$ cat src/rtl/wrr_arbiter.sv
// ---------------------------------------------------------------------------
// wrr_arbiter
//
// Weighted round-robin arbiter. Each requester may keep the grant for up to
// its weight in consecutive cycles (a weight of 0 behaves as 1). When the
// burst ends, or the grantee drops its request, the next requester is chosen
// round-robin, starting one past the previous winner. Grant outputs are
// registered and appear one edge after the request is sampled.
//
// Optional feature (macro WRR_ARB_LOCK_EN):
//   Adds lock_in. While lock_in is high and the grantee keeps requesting,
//   the grant is held regardless of credit; credit saturates at 1.
//
// Ports:
//   clk              single clock, rising edge
//   rst              synchronous active-high reset
//   req_in           request vector, bit i = requester i
//   weight_in        per-requester weights, field i = [i*WEIGHT_W +: WEIGHT_W]
//   lock_in          (WRR_ARB_LOCK_EN only) hold the current grant
//   grant_out        registered one-hot grant, zero when idle
//   grant_valid_out  registered, high iff grant_out is non-zero
//   grant_id_out     registered index of the grantee, zero when idle
// ---------------------------------------------------------------------------
module wrr_arbiter #(
  parameter int NUM_REQ  = 3,
  parameter int WEIGHT_W = 4,
  parameter int ID_W     = $clog2(NUM_REQ)
) (
  input  logic                        clk,
  input  logic                        rst,
  input  logic [NUM_REQ-1:0]          req_in,
  input  logic [NUM_REQ*WEIGHT_W-1:0] weight_in,
`ifdef WRR_ARB_LOCK_EN
  input  logic                        lock_in,
`endif
  output logic [NUM_REQ-1:0]          grant_out,
  output logic                        grant_valid_out,
  output logic [ID_W-1:0]             grant_id_out
);

  logic [ID_W-1:0]     ptr_q, ptr_d;
  logic [ID_W-1:0]     cur_q, cur_d;
  logic [WEIGHT_W-1:0] credit_q, credit_d;
  logic                active_q, active_d;
  logic [NUM_REQ-1:0]  grant_q, grant_d;
  logic                valid_q, valid_d;
  logic [ID_W-1:0]     id_q, id_d;

  logic                curReq;
  logic                foundHi, foundLo, found;
  logic [ID_W-1:0]     winHi, winLo, winner;
  logic [WEIGHT_W-1:0] winField, winWeight;
  logic                hold, lockHold;

  // Is the current grantee still requesting? Looping over constant indices
  // keeps the select free of width mismatches for any NUM_REQ.
  always_comb begin
    curReq = 1'b0;
    for (int i = 0; i < NUM_REQ; i++) begin
      if (cur_q == ID_W'(i)) begin
        curReq = req_in[i];
      end
    end
  end

  // Round-robin search split into two passes: the lowest requester at or
  // above ptr wins; failing that, the lowest requester below ptr (the wrap).
  always_comb begin
    foundHi = 1'b0;
    foundLo = 1'b0;
    winHi   = '0;
    winLo   = '0;
    for (int i = 0; i < NUM_REQ; i++) begin
      if (!foundHi && req_in[i] && (ID_W'(i) >= ptr_q)) begin
        foundHi = 1'b1;
        winHi   = ID_W'(i);
      end
      if (!foundLo && req_in[i]) begin
        foundLo = 1'b1;
        winLo   = ID_W'(i);
      end
    end
    found  = foundHi | foundLo;
    winner = foundHi ? winHi : winLo;
  end

  // Weight of the winner, sampled only when a new grant is loaded so a
  // weight change never alters a burst already in progress.
  always_comb begin
    winField = '0;
    for (int i = 0; i < NUM_REQ; i++) begin
      if (winner == ID_W'(i)) begin
        winField = weight_in[i*WEIGHT_W +: WEIGHT_W];
      end
    end
    winWeight = (winField == '0) ? WEIGHT_W'(1) : winField;
  end

  assign hold = active_q && curReq && (credit_q > WEIGHT_W'(1));

`ifdef WRR_ARB_LOCK_EN
  assign lockHold = active_q && curReq && lock_in;
`else
  assign lockHold = 1'b0;
`endif

  // Next-state selection: lock beats credit hold, credit hold beats
  // rearbitration. Rearbitration with no requester returns to idle while
  // leaving the search pointer where it was.
  always_comb begin
    ptr_d    = ptr_q;
    cur_d    = cur_q;
    credit_d = credit_q;
    active_d = active_q;
    grant_d  = grant_q;
    valid_d  = valid_q;
    id_d     = id_q;
    if (lockHold) begin
      credit_d = (credit_q > WEIGHT_W'(1)) ? credit_q - WEIGHT_W'(1) : WEIGHT_W'(1);
    end else if (hold) begin
      credit_d = credit_q - WEIGHT_W'(1);
    end else if (found) begin
      cur_d    = winner;
      credit_d = winWeight;
      active_d = 1'b1;
      valid_d  = 1'b1;
      id_d     = winner;
      ptr_d    = (winner == ID_W'(NUM_REQ - 1)) ? '0 : winner + ID_W'(1);
      for (int i = 0; i < NUM_REQ; i++) begin
        grant_d[i] = (winner == ID_W'(i));
      end
    end else begin
      credit_d = '0;
      active_d = 1'b0;
      grant_d  = '0;
      valid_d  = 1'b0;
      id_d     = '0;
    end
  end

  // State and output registers; reset aborts any burst and restarts the
  // round-robin search at requester 0.
  always_ff @(posedge clk) begin
    if (rst) begin
      ptr_q    <= '0;
      cur_q    <= '0;
      credit_q <= '0;
      active_q <= 1'b0;
      grant_q  <= '0;
      valid_q  <= 1'b0;
      id_q     <= '0;
    end else begin
      ptr_q    <= ptr_d;
      cur_q    <= cur_d;
      credit_q <= credit_d;
      active_q <= active_d;
      grant_q  <= grant_d;
      valid_q  <= valid_d;
      id_q     <= id_d;
    end
  end

  assign grant_out       = grant_q;
  assign grant_valid_out = valid_q;
  assign grant_id_out    = id_q;

endmodule

$ cat config.mk
export PLATFORM = ihp-sg13g2
export DESIGN_NAME = wrr_arbiter
export DESIGN_NICKNAME = d
export VERILOG_FILES = /design/src/rtl/wrr_arbiter.sv
export SDC_FILE = /design/constraint.sdc
export NUM_CORES = 1
export LEC_CHECK = 0
export ABC_AREA = 0
export BUFFER_PORTS_ARGS = -buffer_cell sg13g2_buf_2
export CAP_MARGIN = 20
export CORE_AREA = 25 25 88 91
export CTS_CLUSTER_DIAMETER = 150
export DETAILED_ROUTE_END_ITERATION = 6
export DIE_AREA = 0 0 113 116
export PLACE_DENSITY = 0.65
export SLEW_MARGIN = 20
export SYNTH_ARGS = -nofsm -noshare
export SYNTH_HDL_FRONTEND = slang
export SYNTH_SLANG_ARGS = --single-unit
$ cat constraint.sdc
create_clock -name clk -period 1.1 [get_ports clk]
set_input_delay 0.11 -clock clk [delete_from_list [all_inputs] [get_ports clk]]
set_output_delay 0.11 -clock clk [all_outputs]
set_load 0.01 [all_outputs]
==> run summary, run 1 <==
The worst setup path is launched from a flop. From left edge to right edge, the die measures 113 µm. Setup violations remaining at the end of the flow were counted as 0.

The largest incremental delay on the critical path came out at 0.22 ns. The kind of cell adding the most delay to the critical path is simple AND/OR/NAND/NOR gates. The number of tap instances came out at 0.

The first-pass GRT wire length came out at 4810 µm. The startpoint of the most critical setup path is ptr_q[0]. The largest net degree at the start of global routing came out at 9. TritonCTS built the clock tree. The compound-gate portion of the synthesized area came out at 17.4%. The main combinational cell family by area after synthesis is simple AND/OR/NAND/NOR gates. The relative slew slack is 92.5%. The share of final-layout standard cells stronger than drive strength 1 came out at 27.4%. The cell leakage power came out at 0.152 µW.

The mux cell area share after synthesis came out at 1.37%. The average via count per standard cell came out at 5.37. In this run, CTS created clock tree buffers numbering 3. In this run the most critical hold path is launched from rst. The count of nets after finishing came out at 153.

The final worst-path cycle share came out at 97.1%. Clock-pin slew was measured on the worst setup and hold paths at 0.06 ns. The number of global-route vias before repair is 772.

The HPWL reported at the end of detailed placement is 2370 µm. The yosys synthesis warning count came out at 1. The critical path goes through nand3b_1 > and3_2 > o21ai_1 > nand3_1 > buf_1 > a22oi_1 > nor2_1. The maximum clock insertion buffer count came out at 2.

The critical-path cell with the highest stage delay is dfrbpq_2. In this run, distinct cell masters in the synthesized netlist total 27. In this run the number of H-tree levels came out at 1. 23 I/O pins were placed. In the routed design, unresolved DRC markers number 0. The number of max-cap violations is 0.

After floorplanning, the core was sized to cover 0.00401 mm². The arrival time of data at the critical path endpoint is 1.12 ns. The hold buffer count at CTS came out at 0. Sequential elements use 40.6% of the synthesized area.

Summing the areas of all and, or, nand and nor instances in the mapped netlist gives 32.6% of the synthesized area. OpenSTA, run right after detailed placement, puts the worst setup slack at 0.0137 ns. The max-fanout violation count came out at 0. The total number of vias is 725. The wire length per cell came out at 21.4 µm. The clock latency on the worst-skew pair is 0.16 ns.

The class of the most critical setup path is reg -> reg. The number of buffers and inverters on the critical path is 1. The tree is rooted in a buf_2. Counting I/O delays and the setup requirement, the final critical path takes 1.07 ns. The clock tree skew after final layout came out at 0.00119 ns. The global placement routability congestion is 0.481. The maximum fanout count along the critical path came out at 5. After synthesis the netlist holds a flip-flop and latch count of 11. At the worst endpoint, the required time is 1.15 ns. The area added between synthesis and finish came out at 25.7%. The effective utilization at floorplan came out at 33.1%.

Setup repair after global routing could not meet its margin everywhere. The total negative slack is 0 ns. In this run the critical register-to-register path is launched from ptr_q[0]. In the layout the commonest cells are buf_2 (27), o21ai_1 (11), tiehi (11), buf_1 (11), dfrbpq_1 (9).

Synthesis handed over a netlist of 91 instances. The power density relative to cell area came out at 558 mW/mm². The floorplan step set the die height to 116 µm. The final layout contains routed wiring with a total length of 2900 µm. The site row count came out at 17. The violation count after the first detailed-route iteration is 47.

Global routing used 3.26% of the available tracks across all layers. The count of buffers added on input and output ports is 22. Measured on the finished design, the core utilization comes to 41.6%. Derived from the worst setup path, the maximum achievable clock frequency is 936 MHz. The fill cell total of the finished layout is 262. The floorplan step defined a die boundary enclosing 0.0131 mm². The CTS sink count is 11. The count of antenna diodes in the layout came out at 0.

The number of max-slew violations in the final report is 0. The count of antenna-violating nets left after detailed routing is 0. The smallest setup slack after layout is 0.0318 ns.

The parity-gate share of the synthesized area counting xor and xnor cells is 1.09%. For this run, the detailed router's first-pass iteration total came to 4. Global routing finished with a remaining overflow of 0.

In this run the worst hold path is classified as in -> reg. Across the VDD grid, the largest voltage drop is 3130 µV. The mean area per synthesized cell is 14.6 µm². The predominant post-synthesis flop cell is dfrbpq_1. For the pin with the worst max-slew slack, the measured transition is 0.188 ns.

The flow ran to the end, and the final reports show no timing, DRC or antenna violations. The capturing element type of the critical path is a flop. Summing every instance area after synthesis gives 0.00133 mm².

Leaving out fill and tap cells, the most frequent cell in the layout is buf_2. The number of antenna violations at the first check in global routing is 0. The count of final hold-check violations is 0.
final timing paths:
kind,cells past startpoint,endpoint,slack [ns]
setup / recovery,7,credit_q[3],0.03
hold / removal,2,grant_valid_out,0.12
setup reg to reg,7,credit_q[3],0.03
hold reg to reg,2,grant_out[0],0.31
state kept, by name, summed over array words and instances (netlist names):
signal / count
grant_valid_out: 1
ptr_q: 1
cur_q: 2
grant_out: 3
credit_q: 4
power by group:
part | internal, µW | switching, µW
Clock | 57.2 | 81.2
Combinational | 90.5 | 98.2
Sequential | 583 | 20.4
Total | 731 | 200
Yosys cell counts (2+ instances only):
library cell | number | share of area, %
a22oi_1 | 4 | 3.3
nor2_1 | 8 | 4.4
buf_1 | 3 | 1.6
inv_1 | 3 | 1.2
nand3_1 | 6 | 4.1
nor3_1 | 3 | 2.1
buf_8 | 2 | 3.6
nand2b_1 | 5 | 3.4
or2_1 | 2 | 1.4
nor2b_1 | 5 | 3.4
nand4_1 | 4 | 3.3
o21ai_1 | 11 | 7.5
a21oi_1 | 8 | 5.5
nand2_1 | 4 | 2.2
dfrbpq_1 | 11 | 41
kinds of logic after synthesis:
kind of cell / after synthesis
other: 1
xor gates and xnor gates: 1
AOI/OAI and AO/OA: 24
muxes: 1
and+or+nand+nor: 45
buffers and inverters: 8
DFF: 11
through the flow:
stage                     hold WS [ns]  instance area (µm²)  total power [µW]  cells
final                            0.119                 1670               931    135
after global placement           0.286                 1570               785    124
after CTS                        0.109                 1610               924    128
after global routing             0.117                 1670               981    135
after detailed placement         0.292                 1570               786    124
after floorplan                  0.181                 1400               732    101
routing by layer:
metal / part of all wire (%) / track usage, % / wire length, µm
Metal2: 65 / 9.21 / 1870
Metal3: 35 / 4.34 / 1010
Metal4: 0.48 / 0 / 14
Metal5: 0 / 0 / 0
timing repair:
| action | CTS | global route |
|---|---|---|
| setup endpoints to repair | 1 | 10 |
| pin swaps | 1 | 5 |
| resized for setup | 0 | 4 |
| setup buffers | 0 | 7 |
| gates cloned | 0 | 0 |
area by class of cell:
type	instances	area (µm²)	share of cell area, %
clock inverter	1	5.44	0.326
clock buffer	3	27.2	1.63
sequential	11	543	32.5
timing repair buffer	35	298	17.8
tie	11	79.8	4.79
multi-input combinational	71	699	41.9
inverter	3	16.3	0.979
No activity file was read; power rests on OpenSTA's default activity.
==> run 2, diff against run 1 <==
Settings changed: BUFFER_PORTS_ARGS -buffer_cell sg13g2_buf_2 to -buffer_cell sg13g2_buf_1.
==> run 2 against run 1 <==
Combinational power fell by 6%; flip-flop and latch count unchanged; fmax grew 0.67%; clock power up 3%; clock skew rose by 0.0020 ns; global-route usage is essentially flat; utilization decreased by 1.1 points; worst hold slack worse by 0.014 ns; critical path depth is the same; critical endpoint unchanged.
==> run summary, run 2 (synthesis results as in run 1) <==
The violation count after the first detailed-route iteration came out at 49 (+4.3%). The count of nets after finishing is 153 (unchanged). The arrival time of data at the critical path endpoint came out at 1.12 ns (about the same).

The TritonCTS buffer count is 3 (unchanged). credit_q holds more flip-flops than any other register. The clock-pin transition on the worst setup and hold timing paths is 0.07 ns (about the same). The share of final-layout standard cells stronger than drive strength 1 is 10.4% (-17 points). The final non-filler cell total is 135 (unchanged). The average via count per standard cell came to 5.35 (-0.41%). The total number of vias is 722 (-0.41%). The instance count after placement with tap cells included came out at 126 (+1.6%).

The CTS tree is built. The max-fanout violation count is 0 (unchanged). The number of top-level pins came out at 23 (unchanged).

The minimum clock period is 1.06 ns (-0.00713 ns). The clock latency on the worst-skew pair came out at 0.16 ns (about the same). The transition at the pin with the smallest max-transition slack is 0.209 ns (+0.0206 ns). The wire length per cell came out at 21.3 µm (-0.52%). The DRC violation count after routing is 0 (unchanged). In this run the critical register-to-register path is launched from cur_q[0]. The final worst-path cycle share is 96.5% (-0.65 points). In this run the clock root is driven by a buf_2. The largest net degree at the start of global routing came out at 9 (unchanged).

The largest vdd supply drop is 2420 µV (-23%). Setup repair after global routing could not meet its margin everywhere. The capturing element type of the critical path is a flop. Compared with the post-synthesis result, the final layout area differs by 22.4%. The first-pass GRT wire length is 4690 µm (-2.5%). The count of final hold-check violations came out at 0 (unchanged). In this run the worst hold path is classified as in -> reg. The startpoint of the most critical setup path is cur_q[0]. The total power of the final layout is 921 µW (-1.0%). The library cells used most frequently in the layout, excluding fill and tap cells, are buf_1 (33), o21ai_1 (11), tiehi (11), dfrbpq_1 (9). The power density relative to cell area is 567 mW/mm² (+1.6%). The global placement routability congestion is 0.482 (+0.27%). The critical path required time is 1.16 ns (about the same). The full die area is 0.0131 mm² (unchanged). The number of flip-flops under the largest register name came out at 4 (unchanged). The hold buffer count at CTS came out at 0 (unchanged).

The vertical die dimension is 116 µm (unchanged). The fill cell total of the finished layout is 267 (+1.9%). The overall global routing resource usage is 3.22% (-0.047 points).

The CTS sink count came to 11 (unchanged). The number of search-and-repair iterations in the first detailed-routing pass came out at 4 (unchanged). The number of max-cap violations came to 0 (unchanged). The startpoint identified for the worst hold timing path is rst. The total negative slack is 0 ns (unchanged). The number of global-route vias before repair is 776 (+0.52%). The total detailed-routing wirelength came out at 2880 µm (-0.52%). The maximum fanout count along the critical path is 6 (+1).

The die width came out at 113 µm (unchanged). The site row count came to 17 (unchanged). The area inside the core boundary is 0.00401 mm² (unchanged). The HPWL reported at the end of detailed placement came to 2410 µm (+1.5%). The number of I/O port buffers came out at 22 (unchanged). The number of max-slew violations in the final report came out at 0 (unchanged). The effective utilization at floorplan is 33.1% (unchanged).

The flow ran to the end, and the final reports show no timing, DRC or antenna violations. The library cell used most frequently in the layout, excluding fill and tap cells, is buf_1. The number of tap instances is 0 (unchanged).

STA classifies the critical path startpoint as a flop. The class of the most critical setup path is reg -> reg. The count of antenna diodes in the layout came to 0 (unchanged).

The number of H-tree levels came out at 1 (unchanged). The maximum clock insertion buffer count came out at 2 (unchanged). The number of endpoints failing setup at the final stage was 0 (unchanged). The count of antenna-violating nets left after detailed routing is 0 (unchanged). The overflow left after global routing came out at 0 (unchanged). The fmax is 942 MHz (+0.67%). The relative slew slack is 91.7% (-0.82 points). The number of antenna violations at the first check in global routing is 0 (unchanged). The clock tree skew after final layout is 0.00324 ns (+0.00205 ns). The cell leakage power was 0.153 µW (+0.95%).
[run 2: critical path: stages, from the launching register on]
cell and delay [ns]:
dfrbpq_2 0.21, nand2b_2 0.13, and3_2 0.14, o21ai_1 0.09, nand3_1 0.14, buf_1 0.10
a22oi_1 0.09, nor2_1 0.04
[run 2: path summary, 6_finish.rpt]
| check | slack [ns] | cells after the start | to |
|---|---|---|---|
| min reg2reg | 0.31 | 2 | grant_out[0] |
| max reg2reg | 0.04 | 7 | credit_q[3] |
| min | 0.11 | 2 | credit_q[1] |
| max | 0.04 | 7 | credit_q[3] |
[run 2: through the flow]
step | instance area, µm² | worst slack [ns] | hold WS [ns] | utilization, %
floorplan | 1400 | 0.112 | 0.181 | -
global placement | 1550 | 0.0130 | 0.287 | 38.6
detailed placement | 1550 | 0.000452 | 0.283 | 38.6
CTS | 1590 | 0.0166 | 0.111 | 39.7
global route | 1620 | -0.0487 | 0.113 | 40.5
finish | 1620 | 0.0389 | 0.106 | 40.5
[run 2: layout make-up]
cell class                      instances  area, µm²  area share, %
Clock inverter                          1       5.44          0.335
Clock buffer                            3       27.2           1.68
Tie cell                               11       79.8           4.92
Sequential cell                        11        543           33.4
Inverter                                3       16.3           1.01
Timing Repair Buffer                   35        258           15.9
Multi-Input combinational cell         71        695           42.8
[run 2: per-layer routing]
metal | vias up | wire length, µm | global-route usage, %
Metal1 | 403 | - | -
Metal2 | 311 | 1850 | 9.14
Metal3 | 8 | 996 | 4.14
Metal4 | 0 | 32 | 0.105
Metal5 | - | 0 | 0
[run 2: where the power goes]
group	internal [µW]	switching [µW]
logic	79.9	97.1
registers	583	19.7
clock network	57.3	84.4
total	720	201
[run 2: what timing repair did]
item | 4_1_cts | 5_1_grt
resized for setup | 2 | 1
setup endpoints to repair | 1 | 10
pin swaps | 1 | 4
setup buffers | 1 | 4
